$ cat src/rtl/sseg_pkg.sv
// Shared definitions for the seven-segment display arbiter.
// Contents: display geometry constants, the all-points-off decimal-point pattern,
// the arbiter state enum and a helper that builds the owner-marking dp pattern.
package sseg_pkg;

  localparam int unsigned DIGITS  = 4;
  localparam int unsigned DIGIT_W = 4;
  localparam int unsigned DATA_W  = 16;

  // Decimal points are active-low on the display driver.
  localparam logic [DIGITS-1:0] DP_OFF = 4'b1111;

  typedef enum logic [1:0] {
    IDLE,
    HOLD,
    OPEN
  } arb_state_e;

  // Light only the decimal point at position idx (active-low).
  function automatic logic [DIGITS-1:0] owner_dp_mark(input logic [1:0] idx);
    return DP_OFF & ~(4'b0001 << idx);
  endfunction

endpackage

$ cat src/rtl/rr_pick.sv
// Combinational round-robin picker.
// Ports:
//   req    - candidate request vector
//   start  - index searched first; the search wraps modulo N
//   onehot - one-hot winner (all zero when nothing is requested)
//   idx    - winner index (0 when nothing is requested)
//   valid  - at least one request is set
module rr_pick #(
  parameter int unsigned N  = 4,
  parameter int unsigned IW = 2
) (
  input  logic [N-1:0]  req,
  input  logic [IW-1:0] start,
  output logic [N-1:0]  onehot,
  output logic [IW-1:0] idx,
  output logic          valid
);

  logic [2*N-1:0] dbl;
  logic [N-1:0]   rot;
  int unsigned    sum;

  always_comb begin
    // Rotate so that bit 0 of rot corresponds to requester 'start'.
    dbl   = {req, req} >> start;
    rot   = dbl[N-1:0];
    valid = 1'b0;
    sum   = 0;
    for (int unsigned i = 0; i < N; i++) begin
      if (!valid && rot[i]) begin
        valid = 1'b1;
        sum   = 32'(start) + i;
      end
    end
    if (sum >= N) begin
      sum = sum - N;
    end
    idx    = IW'(sum);
    onehot = valid ? (N'(1) << idx) : '0;
  end

endmodule

$ cat src/rtl/sseg_arbiter.sv
// Round-robin arbiter sharing one 4-digit seven-segment display driver among
// N_REQ requesters, holding each owner for at least DWELL cycles.
// Ports:
//   clk_50M  - system clock
//   reset    - asynchronous active-high reset
//   req      - per-requester level request
//   data_bus - requester k's hex value at [16k+15:16k]
//   dp_bus   - requester k's decimal points at [4k+3:4k]
//   gnt      - registered one-hot grant
//   owner    - index of the current/last owner
//   active   - a grant is held
//   data     - registered data to the display driver
//   dp       - registered decimal points to the display driver
// Build option: define SSEG_ARB_OWNER_DP_EN to replace dp with an owner-index
// marker (dp[owner mod 4] lit, dp_bus ignored, all off when idle).
module sseg_arbiter
  import sseg_pkg::*;
#(
  parameter int unsigned N_REQ = 4,
  parameter int unsigned DWELL = 25_000_000,
  parameter int unsigned CNT_W = $clog2(DWELL)
) (
  input  logic                                    clk_50M,
  input  logic                                    reset,
  input  logic [N_REQ-1:0]                        req,
  input  logic [N_REQ*DATA_W-1:0]                 data_bus,
  input  logic [N_REQ*DIGITS-1:0]                 dp_bus,
  output logic [N_REQ-1:0]                        gnt,
  output logic [((N_REQ > 1) ? $clog2(N_REQ) : 1)-1:0] owner,
  output logic                                    active,
  output logic [DATA_W-1:0]                       data,
  output logic [DIGITS-1:0]                       dp
);

  localparam int unsigned OW = (N_REQ > 1) ? $clog2(N_REQ) : 1;

  arb_state_e        state_q, state_d;
  logic [CNT_W-1:0]  cnt_q, cnt_d;
  logic [OW-1:0]     ptr_q, ptr_d;
  logic [OW-1:0]     owner_q, owner_d;
  logic [N_REQ-1:0]  gnt_q, gnt_d;
  logic              active_q, active_d;
  logic [DATA_W-1:0] data_q, data_d;
  logic [DIGITS-1:0] dp_q, dp_d;

  logic [N_REQ-1:0]  cand;
  logic [N_REQ-1:0]  pick_oh;
  logic [OW-1:0]     pick_idx;
  logic              pick_vld;
  logic              owner_req;
  logic              dwell_done;
  logic              take;

  // The owner is excluded so it can only be re-granted through the idle path.
  // Since ptr is always owner+1 while granted, starting at ptr gives
  // "next after the owner" for both switching and drop handling.
  assign cand = req & ~gnt_q;

  rr_pick #(
    .N  (N_REQ),
    .IW (OW)
  ) u_rr_pick (
    .req    (cand),
    .start  (ptr_q),
    .onehot (pick_oh),
    .idx    (pick_idx),
    .valid  (pick_vld)
  );

  assign owner_req  = |(req & gnt_q);
  // The last HOLD cycle already behaves as OPEN, so an owner with contenders
  // keeps the display for exactly DWELL cycles.
  assign dwell_done = (state_q == OPEN) || (cnt_q == CNT_W'(DWELL - 1));

  always_comb begin
    state_d  = state_q;
    cnt_d    = cnt_q;
    ptr_d    = ptr_q;
    owner_d  = owner_q;
    gnt_d    = gnt_q;
    active_d = active_q;
    take     = 1'b0;

    unique case (state_q)
      IDLE: begin
        take = pick_vld;
      end
      HOLD, OPEN: begin
        if (!owner_req) begin
          if (pick_vld) begin
            take = 1'b1;
          end else begin
            state_d  = IDLE;
            gnt_d    = '0;
            active_d = 1'b0;
          end
        end else if (dwell_done) begin
          if (pick_vld) begin
            take = 1'b1;
          end else begin
            state_d = OPEN;
          end
        end else begin
          cnt_d = cnt_q + 1'b1;
        end
      end
      default: state_d = IDLE;
    endcase

    if (take) begin
      state_d  = HOLD;
      cnt_d    = '0;
      gnt_d    = pick_oh;
      owner_d  = pick_idx;
      active_d = 1'b1;
      ptr_d    = (pick_idx == OW'(N_REQ - 1)) ? '0 : pick_idx + 1'b1;
    end
  end

  // Display registers load the next owner's slice so a new grant and its data
  // appear together; when idle they hold the last value.
  always_comb begin
    data_d = data_q;
    dp_d   = dp_q;
    if (active_d) begin
      for (int k = 0; k < int'(N_REQ); k++) begin
        if (owner_d == OW'(k)) begin
          data_d = data_bus[k*DATA_W +: DATA_W];
`ifndef SSEG_ARB_OWNER_DP_EN
          dp_d   = dp_bus[k*DIGITS +: DIGITS];
`endif
        end
      end
    end
`ifdef SSEG_ARB_OWNER_DP_EN
    dp_d = active_d ? owner_dp_mark(2'(owner_d)) : DP_OFF;
`endif
  end

  always_ff @(posedge clk_50M or posedge reset) begin
    if (reset) begin
      state_q  <= IDLE;
      cnt_q    <= '0;
      ptr_q    <= '0;
      owner_q  <= '0;
      gnt_q    <= '0;
      active_q <= 1'b0;
      data_q   <= '0;
      dp_q     <= DP_OFF;
    end else begin
      state_q  <= state_d;
      cnt_q    <= cnt_d;
      ptr_q    <= ptr_d;
      owner_q  <= owner_d;
      gnt_q    <= gnt_d;
      active_q <= active_d;
      data_q   <= data_d;
      dp_q     <= dp_d;
    end
  end

  assign gnt    = gnt_q;
  assign owner  = owner_q;
  assign active = active_q;
  assign data   = data_q;
  assign dp     = dp_q;

endmodule

$ cat config.mk
export PLATFORM = ihp-sg13g2
export DESIGN_NAME = sseg_arbiter
export DESIGN_NICKNAME = d
export VERILOG_FILES = /design/src/rtl/sseg_pkg.sv /design/src/rtl/rr_pick.sv /design/src/rtl/sseg_arbiter.sv
export SDC_FILE = /design/constraint.sdc
export NUM_CORES = 1
export LEC_CHECK = 0
export ABC_AREA = 1
export BUFFER_PORTS_ARGS = -buffer_cell sg13g2_buf_4
export CAP_MARGIN = 20
export CORE_MARGIN = 18
export CORE_UTILIZATION = 33
export DETAILED_ROUTE_END_ITERATION = 10
export PLACE_DENSITY_LB_ADDON = 0.1
export SLEW_MARGIN = 20
export SYNTH_ARGS = -nofsm -noshare
export SYNTH_HDL_FRONTEND = slang
export SYNTH_SLANG_ARGS = --single-unit
$ cat constraint.sdc
create_clock -name clk_50M -period 2 [get_ports clk_50M]
set_clock_uncertainty 0.2 [all_clocks]
set_input_delay 0.4 -clock clk_50M [delete_from_list [all_inputs] [get_ports clk_50M]]
set_output_delay 0.4 -clock clk_50M [all_outputs]
set_load 0.02 [all_outputs]
$ cat ihp-sg13g2_excerpts/config.mk
# From ihp-sg13g2/config.mk (excerpt)
# The design's config.mk overrides what is set with ?=.
export DONT_USE_CELLS += \
sg13g2_lgcp_1 \
sg13g2_sighold \
sg13g2_slgcp_1 \
sg13g2_dfrbp_2
export IO_PLACER_V ?= Metal2
export IO_PLACER_H ?= Metal3
export CORE_MARGIN ?= 17.5
export PLACE_DENSITY ?= 0.65
export MIN_ROUTING_LAYER    ?= Metal2
export MAX_ROUTING_LAYER    ?= Metal5
$ cat ihp-sg13g2_excerpts/tech.lef
# From ihp-sg13g2/lef/sg13g2_tech.lef (excerpt)
LAYER Metal1
  TYPE ROUTING ;
  DIRECTION HORIZONTAL ;
  PITCH 0.42 ;
  WIDTH 0.16 ;
END Metal1
LAYER Metal2
  TYPE ROUTING ;
  DIRECTION VERTICAL ;
  PITCH 0.48 ;
  WIDTH 0.20 ;
END Metal2
LAYER Metal3
  TYPE ROUTING ;
  DIRECTION HORIZONTAL ;
  PITCH 0.42 ;
  WIDTH 0.20 ;
END Metal3
LAYER Metal4
  TYPE ROUTING ;
  DIRECTION VERTICAL ;
  PITCH 0.48 ;
  WIDTH 0.20 ;
END Metal4
LAYER Metal5
  TYPE ROUTING ;
  DIRECTION HORIZONTAL ;
  PITCH 0.42 ;
  WIDTH 0.20 ;
END Metal5
# From ihp-sg13g2/lef/sg13g2_stdcell.lef (excerpt)
SITE CoreSite
  CLASS CORE ;
  SIZE 0.48 BY 3.78 ;
END CoreSite
$ cat ihp-sg13g2_excerpts/setRC.tcl
# From ihp-sg13g2/setRC.tcl (excerpt)
# Resistance in kohm and capacitance in pF, per um of wire. Final timing uses extracted values instead.
set_layer_rc -layer Metal2 -resistance 2.53519E-03 -capacitance 1.69121E-04
set_layer_rc -layer Metal3 -resistance 1.54329E-03 -capacitance 1.82832E-04
set_layer_rc -layer Metal4 -resistance 6.31424E-04 -capacitance 1.66454E-04
set_layer_rc -layer Metal5 -resistance 6.84051E-04 -capacitance 8.57431E-05
set_wire_rc -signal -resistance 2.07259E-03 -capacitance 1.73072E-04
set_wire_rc -clock -resistance 2.48603E-03 -capacitance 1.44812E-04
$ cat ihp-sg13g2_excerpts/cells.lib
/* Parts of the Liberty data used for synthesis and timing (excerpt, values as in the source).
   Cells: for some kinds of gate, the type with the most instances after synthesis (run 1). It also
   covers part of the worst setup path after synthesis (run 1). Delay tables are given for some arcs
   of that path. Of an arc's conditions, only those that set its delay on the path are kept. Other
   cells, attributes and tables are omitted. */
/* ihp-sg13g2/lib/sg13g2_stdcell_typ_1p20V_25C.lib */
library (sg13g2_stdcell_typ_1p20V_25C) {
  delay_model : table_lookup;
  capacitive_load_unit (1,pf);
  leakage_power_unit : "1pW";
  time_unit : "1ns";
  voltage_unit : "1V";
  nom_temperature : 25;
  nom_voltage : 1.2;
  operating_conditions (sg13g2_stdcell_typ_1p20V_25C) {
    process : 1;
    temperature : 25;
    voltage : 1.2;
  }
  lu_table_template (TIMING_DELAY_7x7ds1) {
    variable_1 : input_net_transition;
    variable_2 : total_output_net_capacitance;
  }
  cell (sg13g2_a21oi_1) {
    area : 9.072;
    pin (Y) {
      direction : "output";
      function : "!((A1*A2)+B1)";
      max_capacitance : 0.3;
      timing () {
        related_pin : "B1";
        timing_sense : negative_unate;
        timing_type : combinational;
        when : "(A1 * !A2)";
        cell_rise (TIMING_DELAY_7x7ds1) {
          index_1 ("0.0186, 0.0966, 0.174, 0.3294, 0.6408, 1.263, 2.5074");
          index_2 ("0.001, 0.0234, 0.039, 0.0648, 0.108, 0.18, 0.3");
          values ( \
            "0.0442518, 0.177882, 0.26846, 0.41776, 0.667508, 1.08338, 1.7764", \
            "0.0714742, 0.213119, 0.303945, 0.453705, 0.703854, 1.11994, 1.81422", \
            "0.0880628, 0.246723, 0.338496, 0.488213, 0.738568, 1.15557, 1.84807", \
            "0.110441, 0.306734, 0.407092, 0.56081, 0.811394, 1.22783, 1.92065", \
            "0.141166, 0.397947, 0.520893, 0.695059, 0.958079, 1.3774, 2.0701", \
            "0.181362, 0.523613, 0.681658, 0.900786, 1.2082, 1.66193, 2.36418", \
            "0.233712, 0.687653, 0.901985, 1.1898, 1.58521, 2.13159, 2.91669" \
          );
        }
      }
    }
    pin (A1) {
      direction : "input";
      capacitance : 0.00301392;
    }
    pin (A2) {
      direction : "input";
      capacitance : 0.00304949;
    }
    pin (B1) {
      direction : "input";
      capacitance : 0.00287829;
    }
  }
  cell (sg13g2_buf_8) {
    area : 23.5872;
    pin (X) {
      direction : "output";
      function : "A";
      max_capacitance : 2.4;
      timing () {
        related_pin : "A";
        timing_sense : positive_unate;
        timing_type : combinational;
        cell_fall (TIMING_DELAY_7x7ds1) {
          index_1 ("0.0186, 0.0966, 0.174, 0.3294, 0.6408, 1.263, 2.5074");
          index_2 ("0.001, 0.1872, 0.312, 0.5184, 0.864, 1.44, 2.4");
          values ( \
            "0.0630408, 0.128584, 0.164302, 0.222447, 0.319423, 0.480942, 0.749679", \
            "0.100198, 0.166951, 0.202729, 0.260967, 0.357986, 0.519298, 0.787991", \
            "0.124937, 0.193854, 0.229647, 0.287936, 0.384826, 0.546217, 0.814808", \
            "0.160674, 0.234479, 0.270332, 0.328381, 0.425315, 0.58644, 0.855168", \
            "0.209615, 0.292884, 0.329405, 0.386781, 0.483137, 0.643491, 0.912004", \
            "0.270826, 0.368124, 0.405768, 0.465241, 0.5607, 0.720198, 0.98756", \
            "0.347584, 0.465706, 0.509064, 0.569767, 0.666411, 0.82741, 1.09411" \
          );
        }
      }
    }
    pin (A) {
      direction : "input";
      capacitance : 0.00856578;
    }
  }
  cell (sg13g2_dfrbpq_1) {
    area : 48.9888;
    cell_leakage_power : 510.516;
    pin (Q) {
      direction : "output";
      function : "IQ";
      max_capacitance : 0.3;
    }
    pin (CLK) {
      direction : "input";
      capacitance : 0.00276968;
    }
    pin (D) {
      direction : "input";
      capacitance : 0.00141962;
    }
    pin (RESET_B) {
      direction : "input";
      capacitance : 0.00508666;
    }
    ff (IQ,IQN) {
      clear : "RESET_B'";
      clocked_on : "CLK";
      next_state : "D";
    }
  }
  cell (sg13g2_inv_1) {
    area : 5.4432;
    cell_leakage_power : 63.0032;
    pin (Y) {
      direction : "output";
      function : "!(A)";
      max_capacitance : 0.3;
    }
    pin (A) {
      direction : "input";
      capacitance : 0.00286745;
    }
  }
  cell (sg13g2_nand2_1) {
    area : 7.2576;
    cell_leakage_power : 81.2456;
    pin (Y) {
      direction : "output";
      function : "!(A*B)";
      max_capacitance : 0.3;
    }
    pin (A) {
      direction : "input";
      capacitance : 0.00288593;
    }
    pin (B) {
      direction : "input";
      capacitance : 0.00297812;
    }
  }
  cell (sg13g2_nand3_1) {
    area : 9.072;
    pin (Y) {
      direction : "output";
      function : "!(A*B*C)";
      max_capacitance : 0.3;
      timing () {
        related_pin : "A";
        timing_sense : negative_unate;
        timing_type : combinational;
        cell_rise (TIMING_DELAY_7x7ds1) {
          index_1 ("0.0186, 0.0966, 0.174, 0.3294, 0.6408, 1.263, 2.5074");
          index_2 ("0.001, 0.0234, 0.039, 0.0648, 0.108, 0.18, 0.3");
          values ( \
            "0.0256186, 0.0893872, 0.132626, 0.204086, 0.323584, 0.523091, 0.854981", \
            "0.0492942, 0.132368, 0.176997, 0.248766, 0.368561, 0.568178, 0.900278", \
            "0.0610425, 0.166523, 0.216295, 0.290763, 0.410918, 0.610094, 0.942383", \
            "0.0764684, 0.219743, 0.282208, 0.3685, 0.496372, 0.6983, 1.03041", \
            "0.093772, 0.296743, 0.380926, 0.493789, 0.64748, 0.868578, 1.20932", \
            "0.109851, 0.394886, 0.516224, 0.669968, 0.874703, 1.14801, 1.53438", \
            "0.116703, 0.512206, 0.685813, 0.909425, 1.19502, 1.56868, 2.06045" \
          );
        }
      }
    }
    pin (A) {
      direction : "input";
      capacitance : 0.00287977;
    }
    pin (B) {
      direction : "input";
      capacitance : 0.00300949;
    }
    pin (C) {
      direction : "input";
      capacitance : 0.00297917;
    }
  }
}
Word-level counts from Yosys, hierarchy flattened

Cells that the tools add are included.

RAM bits: 0
Register bits: 56
Memories: 0
Output and inout port bits: 27
Input bits: 86
Bits in read-only memories: 0
Latch bits: 0

Bitwise gates (word level): 3
Multipliers: 0
Multiplexer cells: 42
Reductions and logical operators: 18
Eq/ne operators: 14
Shifts and indexed selects: 2
Div/mod/pow operators: 0
Add/subtract/negate cells: 6
Order comparisons: 1

Operator list:

| cell                                                                     | count |
|---|---|
| 25-bit two-way mux                                                       | 4 |
| 32-bit two-way mux                                                       | 3 |
| 16-bit two-way mux                                                       | 4 |
| 4-bit two-way mux                                                        | 9 |
| 32-bit by 3-bit >= comparator with 1-bit output (second input constant)  | 1 |
| 25-bit by 1-bit adder with 25-bit output (second input constant)         | 1 |
| 25-bit equality test (second input constant)                             | 1 |
| 2-bit two-way mux                                                        | 9 |
| 4-bit inequality test (second input constant)                            | 3 |
| 1-bit two-way mux                                                        | 11 |
| 4-bit AND                                                                | 2 |
| 2-bit equality test (second input constant)                              | 4 |
| 8-bit by 2-bit >> shifter with 4-bit output                              | 1 |
| 2-bit by 2-bit adder with 3-bit output (second input constant)           | 2 |
| 2-bit by 1-bit inequality test with 1-bit output (second input constant) | 3 |
| 3-bit AND reduction                                                      | 2 |
| 2-bit by 1-bit equality test with 1-bit output (second input constant)   | 2 |
| 2-bit zero test                                                          | 2 |
| 4-bit inverter                                                           | 1 |
| 2-bit case mux with 2 select lines                                       | 1 |
| 4-bit AND reduction                                                      | 1 |
| 2-bit nonzero test                                                       | 2 |
| 4-bit nonzero test                                                       | 1 |
| 4-bit OR reduction                                                       | 1 |
| 11 further kinds                                                         | 15 |

Depth between registers and ports, before layout

Gate-level depths: netlist (run 1).

Depth in word-level cells: 23
Gate-level depth with buffers: 21

Cells and area by module

Synthesis (run 1) repeated with hierarchy kept, for this count alone.

Cells, all modules: 503
Area, all modules: 6477.4 µm²

Modules (own cells, without submodules):

| module       | cells an instance | area each (µm²) | times used | seq. area each (µm²) |
|---|---|---|---|---|
| sseg_arbiter | 448               | 5960.3          | 1          | 2743.4 |
| rr_pick      | 55                | 517.1           | 1          | 0.0 |

Least setup slack after synthesis (run 1)

Ideal clock, no wire load.

Path type: input-to-reg
Start point: input req[3]
End point: register data_q[4], in the netlist data[4]
Slack: 205 ps
Required time: 1681 ps
Cell stages on the path: 19
Setup time: 119 ps
Buffers on the path: 3
Arrival: 1476 ps
Cells stage by stage: nand2_1 o21ai_1 a21oi_1 nand2_1 nand2_1 nand2_2 nand2_2 nand2_2 buf_8 nand2_1 nand2_1 buf_8 nand2_2 buf_8 nand2b_1 nand3_1 nand2_1 nand2_1 nand2_1

Cells in the longest elaborated chain, start to end: 21
Elaborated cells between the ends (all ways): 39
Those cells by class: add/sub: 1; order compare: 1; eq/ne: 3; shift: 1; mux: 21; bitwise: 2; reduce/logical: 10

RTL lines:

| item                                                                        | RTL line            | text |
|---|---|---|
| from (decl)                                                                 | sseg_arbiter.sv:25  | `input logic [N_REQ-1:0] req,` |
| parallel branches: the longest is 21 deep, another holds 32-bit two-way mux | n/a                 |  |
| to (signal assigned)                                                        | sseg_arbiter.sv:157 | `data_q <= data_d;` |
| to (decl)                                                                   | sseg_arbiter.sv:43  | `logic [DATA_W-1:0] data_q, data_d;` |

Several ways; the timed one is not identified.
A chain may end at the register's enable or synchronous reset.

Final worst setup path (run 1)

Start point: register cnt_q[22]
End point: register dp_q[3], in the netlist dp[3]

Cells in the longest elaborated chain, start to end: 10
Elaborated cells between the ends (all ways): 16
Those cells by class: eq/ne: 4; mux: 8; reduce/logical: 4

RTL lines:

| item                                           | RTL line            | text |
|---|---|---|
| from (decl)                                    | sseg_arbiter.sv:38  | `logic [CNT_W-1:0] cnt_q, cnt_d;` |
| from (signal assigned)                         | sseg_arbiter.sv:152 | `cnt_q <= cnt_d;` |
| 25-bit equality test (*)                       | sseg_arbiter.sv:73  | `assign dwell_done = (state_q == OPEN) \|\| (cnt_q == CNT_W'(DWELL - 1));` |
| 1-bit logical OR (*)                           | sseg_arbiter.sv:73  |  |
| 1-bit two-way mux (*)                          | sseg_arbiter.sv:97  | `end else if (dwell_done) begin` |
| 1-bit two-way mux (*)                          | sseg_arbiter.sv:89  | `if (!owner_req) begin` |
| 1-bit case mux with 2 select lines (*)         | sseg_arbiter.sv:84  | `unique case (state_q)` |
| 2-bit two-way mux                              | sseg_arbiter.sv:110 | `if (take) begin` |
| 2-bit by 1-bit equality test with 1-bit output | sseg_arbiter.sv:127 | `if (owner_d == OW'(k)) begin` |
| 4-bit two-way mux (3 in a row)                 | sseg_arbiter.sv:127 |  |
| to (signal assigned)                           | sseg_arbiter.sv:158 | `dp_q <= dp_d;` |
| to (decl)                                      | sseg_arbiter.sv:44  | `logic [DIGITS-1:0] dp_q, dp_d;` |

Every way passes the cells marked *; elsewhere a longest branch is shown, timed or not.

The excerpt's cells in the synthesized netlist (run 1)

Instances and area:

| library cell                  | count | area (µm²) |
|---|---|---|
| nand2_1                       | 134   | 972.5 |
| inv_1                         | 67    | 364.7 |
| nand3_1                       | 59    | 535.2 |
| dfrbpq_1                      | 56    | 2743.4 |
| a21oi_1                       | 33    | 299.4 |
| buf_8                         | 6     | 141.5 |
| types not in the excerpt (23) | 163   | 1578.5 |
| all cells                     | 518   | 6635.3 |

Slew, load and delay along the worst setup path after synthesis (run 1)

Ideal clock, no wire load.

Path type: input-to-reg
Input arrival: 0.4000 ns

Arcs:

| library cell | timing arc | transitions | input slew (ns) | load capacitance (pF) | arc delay (ns) |
|---|---|---|---|---|---|
| nand2_1      | B->Y       | fall->rise  | 0.0000          | 0.0033                | 0.0264 |
| o21ai_1      | B1->Y      | rise->fall  | 0.0376          | 0.0028                | 0.0436 |
| a21oi_1      | B1->Y      | fall->rise  | 0.0396          | 0.0061                | 0.0823 |
| nand2_1      | A->Y       | rise->fall  | 0.0798          | 0.0082                | 0.0831 |
| nand2_1      | B->Y       | fall->rise  | 0.0679          | 0.0057                | 0.0584 |
| nand2_2      | A->Y       | rise->fall  | 0.0457          | 0.0114                | 0.0594 |
| nand2_2      | A->Y       | fall->rise  | 0.0502          | 0.0087                | 0.0408 |
| nand2_2      | A->Y       | rise->fall  | 0.0401          | 0.0084                | 0.0508 |
| buf_8        | A->X       | fall->fall  | 0.0411          | 0.0281                | 0.0834 |
| nand2_1      | A->Y       | fall->rise  | 0.0268          | 0.0031                | 0.0311 |
| nand2_1      | B->Y       | rise->fall  | 0.0392          | 0.0084                | 0.0735 |
| buf_8        | A->X       | fall->fall  | 0.0612          | 0.0287                | 0.0932 |
| nand2_2      | B->Y       | fall->rise  | 0.0277          | 0.0203                | 0.0561 |
| buf_8        | A->X       | rise->rise  | 0.0566          | 0.0494                | 0.0934 |
| nand2b_1     | B->Y       | rise->fall  | 0.0392          | 0.0028                | 0.0521 |
| nand3_1      | A->Y       | fall->rise  | 0.0338          | 0.0029                | 0.0360 |
| nand2_1      | A->Y       | rise->fall  | 0.0367          | 0.0028                | 0.0435 |
| nand2_1      | A->Y       | fall->rise  | 0.0348          | 0.0029                | 0.0330 |
| nand2_1      | A->Y       | rise->fall  | 0.0310          | 0.0014                | 0.0356 |

Arrival: 1.4758 ns
Required time: 1.6809 ns
Slack: 0.2051 ns

==> metrics, run 1 <==
Slowest cell on crit path dfrbpq_1; gpl congestion 0.589; final core occ 0.468; Crit Reg-Reg Endpoint dp[3]; Syn-to-layout area delta 39.3%; hold endpoint cnt_q[9]; Synthesized Nets 604; CP peak stage delay 0.22 ns; Hold Path Stages 1; Final Critical Period between 1.5 and 2 ns; pin count of the biggest net entering global routing 9; Buf/Inv on CP 1; Initial Util 0.336; Max Freq 538 MHz; clock latency on the worst-skew pair between 0.15 and 0.2 ns; worst hold start cnt_q[9]; slew at the pin closest to its max-slew limit about 0.26 ns; critical path class flop to flop; CP delay by family, top simple AND/OR/NAND/NOR gates; RSZ-0062 raised after global routing yes; Avg Cell Area, Syn between 10 and 15 sq um; main area contributors after synthesis dfrbpq_1 (41%), nand2_1 (15%), nand3_1 (8.1%); grt total ovfl 0; clock sink total 56; dpl hpwl 13.5 mm; dpl cells approximately 690; max-fanout violation count 0; R2R Setup Slk around 0.14 ns; crit-path max FO 8; final hold viol count 0; Max-slew headroom 0.898; Crit path depth 17; drt first pass iters 4; Synth area leader dfrbpq_1; MaxCap Viol Count 0; row count 37; DRT Wirelength 16.3 mm; via count of the first global-routing pass around 4,100; Worst-path clk slew ~0.03 ns; Post-Syn Instances between 500 and 600; WP data required 1.86 ns; clock buffer depth 2; register area share after synthesis 0.413; Root Driver buf_8; r2r startpoint cnt_q[22]; cells along the critical path nand2_1 > nor2_1 > nand2_2 > nor2_2 > nand2_2 > nand2_1 > nand2_2 > a21oi_2 > nor2b_2 > nor2_2 > nand2_2 > buf_8 > nand2_1 > nand3_1 > nand2_2 > nand2_1 > nand2_1; Ports 113; outcome complete, no violations; Global Route Usage Sum 0.0712; CTS tree done; chip height around 180 microns; Wirelength per Cell between 20 and 25 microns; Synth top area share 0.413; Worst Path Arrival roughly 1.7 ns; nets between 700 and 800; hold-fix buffers at CTS 0; CTS H-tree lvls 3; antenna viol nets, final 0; Iter 0 DRT Violations 132; Synth Flop Type dfrbpq_1; FILL cells around 1,200; post-route setup slack around 0.14 ns; core box area 19,700 sq um; initial antenna violation count 0; Buffers on Ports 112; Remaining DRCs 0; Yosys Warn Count 1; Tapcell Cnt 0; critical path startpoint category flop; period utilization 0.929; total negative slack 0 ns; synthesized flop and latch total 56; via/cell ratio roughly 5.3; Final setup viols 0; Post-Syn Area 6640 sq um; Slew Limit Fails 0; Hold/Removal Path Class flop to flop; global-route wire length before repair 25.5 mm; worst reg2reg path depth 17; Synth cell types 29; number of diodes 0; via count approximately 3,800; pre-CTS setup slack -0.0741 ns; share of layout cells above drive strength 1 0.315; Final Non-Filler Cells slightly above 700; Worst setup EP type flop; TritonCTS Buffers 9; DIE WIDTH 178 microns; die area roughly 32,000 sq um
-- cell usage after synthesis (2+ instances only) --
cell type / instances
nand3_1: 59
nor2b_1: 5
nor2b_2: 2
and3_1: 3
buf_2: 8
nor2_2: 10
nand2b_2: 7
nand2_1: 134
o21ai_1: 31
nand4_1: 3
and2_1: 2
nand2b_1: 10
nor2_1: 28
buf_1: 6
nor3_1: 17
inv_1: 67
nor4_1: 2
inv_2: 5
buf_8: 6
a21oi_1: 33
a21o_1: 4
buf_4: 4
nand2_2: 11
dfrbpq_1: 56
-- routing by layer --
layer   track usage  vias to the layer above  routed length [microns]
Metal1            -                     2074                        -
Metal2        0.162                     1660                     8180
Metal3        0.126                       34                     7950
Metal4            0                        0                      207
Metal5            0                        -                        0
-- cell families (layout without fill, tap and decap cells) --
group / Yosys count / count (layout) / synth area share
and+or+nand+nor: 293 / 293 / 0.372
buffers and inverters: 97 / 290 / 0.111
AOI/OAI and AO/OA: 70 / 70 / 0.0995
DFF: 56 / 56 / 0.413
xor gates and xnor gates: 2 / 2 / 0.00438
-- area by class of cell --
class / instances / area, sq um / share of cell area
inverters: 73 / 430 / 0.0465
flip-flops and latches: 56 / 2770 / 0.299
repair buffers: 208 / 2610 / 0.282
clock buffers: 9 / 212 / 0.0230
multi-input cells: 365 / 3220 / 0.349
-- through the flow --
stage	hold slack, ns	area (sq um)
CTS	0.0872	8950
finish	0.0858	9240
global route	0.0932	9240
global placement	0.0751	8740
floorplan	0.0617	6640
detailed placement	0.0774	8740
-- worst max-delay path by stage --
stage               from      end  slack (ns)
3_5_place_dp      req[1]  data[0]       -0.07
3_3_place_gp      req[2]  data[0]       -0.05
5_1_grt         cnt_q[9]    dp[3]       -0.01
6_report       cnt_q[22]    dp[3]        0.14
4_1_cts         ptr_q[0]  data[0]        0.06
2_1_floorplan      reset   active        0.21
-- layout by cell type, fill, tap and decap left out --
master      n
nor4_1      2
nand2b_1   10
inv_8       1
nand2_2    22
dfrbpq_2   13
a221oi_1    1
nor2b_2     3
and3_1      3
a21o_1      4
nand4_1     3
inv_1      61
xor2_1      1
nor3_1     17
nor2_2     15
nand2_1   123
a21oi_1    32
inv_2      11
nand2b_2    7
o21ai_1    31
dfrbpq_1   43
xnor2_1     1
nor2_1     23
buf_8      23
buf_2       9
buf_1      67
and2_1      2
nor2b_1     4
buf_4     118
nand3_1    59
a21oi_2     2
-- sequential cells by signal, summed over array words and instances, names as in the netlist --
name / flops
ptr_q: 2
owner: 2
dp: 4
data: 16
active: 1
state_q: 2
gnt: 4
cnt_q: 25
-- repair_timing --
item	4_1_cts	5_1_grt
setup buffers	0	16
gates resized for setup	0	45
endpoints found under the setup margin	0	20
endpoints found under the hold margin	0	0
Power of run 1 is not shown: default switching activity piles up to over one toggle a cycle in this logic, so the estimate is an artifact.
==> inputs of run 2 (changes only) <==
RECOVER_POWER = 50   (was default)
==> run 2 against run 1 <==
Effect of this change: first-iteration DRC count is 1.5% higher; clock-buffer cell count did not move; largest cell class unchanged; highest routed layer unchanged; routed wire length is 0.17% higher; cell count unchanged.
==> metrics, run 2 (synthesized netlist as in run 1, its figures left out) <==
drt first pass iters 4; share of layout cells above drive strength 1 0.276; most common cell after layout, fill and taps aside nand2_1; critical path startpoint category input pin; Hold/Removal Path Class flop to flop; Worst-path clk slew 0.03 ns; Initial Util 0.336; hold endpoint cnt_q[9]; Crit Reg-Reg Endpoint dp[3]; core box area 19,700 sq um; Remaining DRCs 0; Slowest cell on crit path o21ai_1; Hold Path Stages 1; via count 3,771; r2r startpoint cnt_q[22]; Most Frequent Cell on Critical Path nand2_1; WP data required roughly 1.9 ns; R2R Setup Slk 0.14 ns; Placed Area slightly below 9000 sq um; TritonCTS Buffers 9; nets approximately 800; clock latency on the worst-skew pair 0.18 ns; Worst setup EP type flop; final instance area about 9100 sq um; Metal4 wire length 210 microns; WL Metal2 between 8 and 9 mm; initial antenna violation count 0; grt total ovfl 0; chip height 178 microns; final hold viol count 0; max-fanout violation count 0; Root Driver buf_8; routed wl Metal3 about 8 mm; Global Route Usage Sum 0.0712; MaxCap Viol Count 0; Iter 0 DRT Violations about 130; Ports ~110; Slew Limit Fails 0; Max Freq 538 MHz; DRT Wirelength 16.4 mm; gpl congestion slightly below 0.6; antenna viol nets, final 0; final core occ 0.459; critical path class input pin to flop; max reg flops 25; row count 37; RSZ-0062 raised after global routing yes; Tapcell Cnt 0; worst reg2reg path depth 17; die area 31,600 sq um; crit-path max FO 8; DIE WIDTH 178 microns; outcome complete, no violations; GR Util Metal4 0; Final Critical Period 1.86 ns; CP peak stage delay around 0.14 ns; hold-fix buffers at CTS 0; cells along the critical path buf_4 > nand3_1 > nand2_1 > inv_1 > nand2b_1 > nand2_1 > nor3_1 > nor2_2 > buf_1 > o21ai_1 > nand2_2 > buf_4 > nand3_1 > nand2_1 > nand2_1 > nand2_1; largest register by flop count cnt_q; number of diodes 0; Syn-to-layout area delta 36.6%; most frequent cells in the layout nand2_1 (123), buf_1 (94), buf_4 (93); Buffers on Ports between 100 and 150; Metal2 usage 0.162; worst hold margin approximately 0.087 ns; Worst Path Arrival around 1.7 ns; GRT Metal3 Usage 0.126; dpl hpwl between 10 and 15 mm; global-route wire length before repair roughly 26 mm; CTS H-tree lvls 3; worst hold start cnt_q[9]; CTS tree done; clock sink total 56; gr busiest metal Metal2; period utilization 0.929; Final setup viols 0; via/cell ratio 5.30; via count of the first global-routing pass between 4,000 and 5,000; Max-slew headroom 0.898; dpl cells about 700; pin count of the biggest net entering global routing 9; clock buffer depth 2; Wirelength per Cell ~23 microns; slew at the pin closest to its max-slew limit between 0.2 and 0.3 ns; Final Non-Filler Cells 711
-- run 2: cell count changes in the layout (fill, tap and decap cells not counted) --
cell | previous run | this run
buf_2 | 9 | 6
buf_4 | 118 | 93
dlygate4sd2_1 | 0 | 1
buf_1 | 67 | 94
-- run 2: how the worst max path moves through the flow --
| stage | startpoint | to | slack, ns | depth (start not counted) |
|---|---|---|---|---|
| after floorplan | reset | active | 0.21 | 1 |
| after global routing | cnt_q[9] | dp[3] | -0.01 | 18 |
| after detailed placement | req[1] | data[0] | -0.07 | 17 |
| final | req[0] | dp[2] | 0.14 | 16 |
| after CTS | ptr_q[0] | data[0] | 0.06 | 16 |
| after global placement | req[2] | data[0] | -0.05 | 17 |
-- run 2: cell type report --
| type | count | area (sq um) |
|---|---|---|
| multi-input cells | 365 | 3220 |
| inverters | 73 | 430 |
| repair buffers | 208 | 2430 |
| fillers | 1245 | 10700 |
| flip-flops and latches | 56 | 2770 |
| clock buffers | 9 | 212 |
-- run 2: routing by layer --
metal / up-vias / share of wire
Metal5: - / 0
Metal4: 0 / 0.013
Metal1: 2078 / -
Metal2: 1654 / 0.50
Metal3: 39 / 0.49
-- run 2: through the flow --
stage               setup TNS [ns]  setup WS [ns]
finish                           0          0.143
floorplan                        0          0.205
global route               -0.0246        -0.0118
global placement            -0.459        -0.0505
CTS                              0         0.0556
detailed placement           -1.13        -0.0741
-- run 2: worst max-delay path: cells and delay by family --
family / cells / cell delay, ns
and+or+nand+nor: 11 / 0.85
buffers and inverters: 4 / 0.32
AOI/OAI and AO/OA: 1 / 0.14
-- run 2: timing repair --
item / CTS / global route
resized for setup: 0 / 45
setup buffers: 0 / 16
setup endpoints to repair: 0 / 20
Power of run 2 is left out for the same reason.
==> inputs of run 3 (changes only) <==
PLACE_DENSITY = 0.64   (was default)
PLACE_DENSITY_LB_ADDON = default   (was 0.1)
SYNTH_HIERARCHICAL = 1   (was default)
==> run 3 against run 2 <==
Effect of this change: utilization increased by 3.5 points; routed wire length increased by 3.2%; synthesized area decreased by 2.4%; synthesized cell count decreased by 2.9%; via count increased by 6.5%.
==> metrics, run 3 <==
Final setup viols 0; antenna viol nets, final 0; RSZ-0062 raised after global routing yes; outcome complete, no violations; Synth Flop Type dfrbpq_1; chip height ~180 microns; number of diodes 0; r2r startpoint cnt_q[2]; via count of the first global-routing pass slightly above 4,000; row count 36; DIE WIDTH ~180 microns; Yosys Warn Count 4; max reg flops 25; final core occ 0.494; Avg Cell Area, Syn around 13 sq um; WL Metal2 around 8.3 mm; grt total ovfl 0; critical path startpoint category input pin; Metal4 wire length just under 400 microns; clock buffer depth 2; Tapcell Cnt 0; final hold viol count 0; clock latency on the worst-skew pair roughly 0.17 ns; Global Route Usage Sum 0.0731; clock sink total 56; core box area between 15,000 and 20,000 sq um; most common cell after layout, fill and taps aside buf_4; Final Critical Period 1.97 ns; initial antenna violation count 0; Synthesized Nets 589; nets a little over 800; Syn-to-layout area delta 45.0%; die area around 31,000 sq um; max-fanout violation count 0; register area share after synthesis 0.424; pin count of the biggest net entering global routing 9; Max-slew headroom 0.917; synthesized flop and latch total 56; largest register by flop count cnt_q; MaxCap Viol Count 0; DRT Wirelength around 17 mm; Synth top area share 0.424; FILL cells approximately 1,100; crit-path max FO 5; Slew Limit Fails 0; main area contributors after synthesis dfrbpq_1 (42%), nand2_1 (11%), nand3_1 (10%); Remaining DRCs 0; Max Freq approximately 510 MHz; slew at the pin closest to its max-slew limit roughly 0.21 ns; Synth area leader dfrbpq_1; drt first pass iters 4; multi-input logic area roughly 3400 sq um; Iter 0 DRT Violations 169; via/cell ratio 5.58; share of layout cells above drive strength 1 0.300; Setup crit start req[0]; Initial Util 0.341; period utilization 0.986; Worst setup EP type flop; most frequent cells in the layout buf_4 (98), buf_1 (93), nand2_1 (84); TritonCTS Buffers 9; Post-Syn Area ~6500 sq um; Post-synth top cells nand2_1 (100), nand3_1 (74), dfrbpq_1 (56); gpl congestion ~0.60; critical path class input pin to flop; Wirelength per Cell between 20 and 25 microns; CTS H-tree lvls 3; Buffers on Ports 112; Storage cell area 2750 sq um; Post-Syn Instances slightly above 500; Worst Path Arrival ~1.8 ns; CTS tree done; dpl hpwl 13.9 mm; final instance area 9390 sq um; worst hold start dp[2]; hold-fix buffers at CTS 0; Root Driver buf_8; Placed Area roughly 9000 sq um; global-route wire length before repair 26.2 mm; routed wl Metal3 8.15 mm; Synth cell types 25; most frequent cell after synthesis nand2_1; Worst-path clk slew around 0.03 ns; via count 4,015; WP data required between 1.5 and 2 ns; Hold/Removal Path Class flop to flop; Ports approximately 110
-- run 3: cell count changes in the layout (fill, tap and decap cells not counted), moves of 12 or more --
cell	before	now
nand2_1	123	84
inv_1	61	45
nand3_1	59	74
nand2b_1	10	22
nor2_1	23	35
nor3_1	17	5
-- run 3: final timing paths --
path	to	slack (ns)	cells after the start
setup / recovery	data[6]	0.03	18
hold / removal	dp[2]	0.09	2
setup reg to reg	cnt_q[23]	0.09	14
hold reg to reg	dp[2]	0.09	2
max in group asynchronous	data[5]	0.63	5
min in group asynchronous	cnt_q[16]	0.59	3
-- run 3: kinds of logic after synthesis --
group,share of synthesized area
AO/OA/AOI/OAI,0.122
XOR/XNOR,0.0112
buffers and inverters,0.0829
flip-flops,0.424
AND/OR/NAND/NOR,0.361
-- run 3: metal layers --
| metal | vias up | part of all wire | track usage |
|---|---|---|---|
| Metal4 | 2 | 0.023 | 0.000731 |
| Metal1 | 2136 | - | - |
| Metal2 | 1807 | 0.49 | 0.167 |
| Metal5 | - | 0.0014 | 0 |
| Metal3 | 70 | 0.48 | 0.128 |
-- run 3: final cells by class --
cell class                 count  area share
sequential                    56       0.293
clock buffer                   9      0.0226
inverter                      58      0.0381
timing repair buffer         227       0.289
multi-input combinational    369       0.358
-- run 3: critical path, stage by stage --
cell and delay, ns:
buf_4 0.06, nor2b_2 0.09, inv_1 0.04, nor2_2 0.03, nor2_2 0.07, nand2_2 0.08, nor2_2 0.10, nand3_1 0.12
nand3_1 0.08, inv_1 0.04, nand3_1 0.05, nand2_2 0.11, nor2_2 0.16, inv_4 0.07, buf_2 0.09, nand3_1 0.05
nand3_1 0.10, a21oi_1 0.09
-- run 3: stage by stage --
step | TNS [ns] | cells | setup slack [ns] | hold WS, ns
floorplan | 0 | 503 | 0.00926 | 0.0699
global placement | -3.28 | 696 | -0.175 | 0.0822
detailed placement | -4.96 | 696 | -0.243 | 0.0857
CTS | 0 | 705 | 0.00107 | 0.0958
global route | -0.969 | 719 | -0.0648 | 0.111
finish | 0 | 719 | 0.0277 | 0.0921
-- run 3: repair_timing --
item	in CTS	in global routing
cloned	0	0
resized for setup	6	64
pin swaps	0	27
setup buffers	0	14
setup endpoints to repair	19	39
Power of run 3 is left out for the same reason.
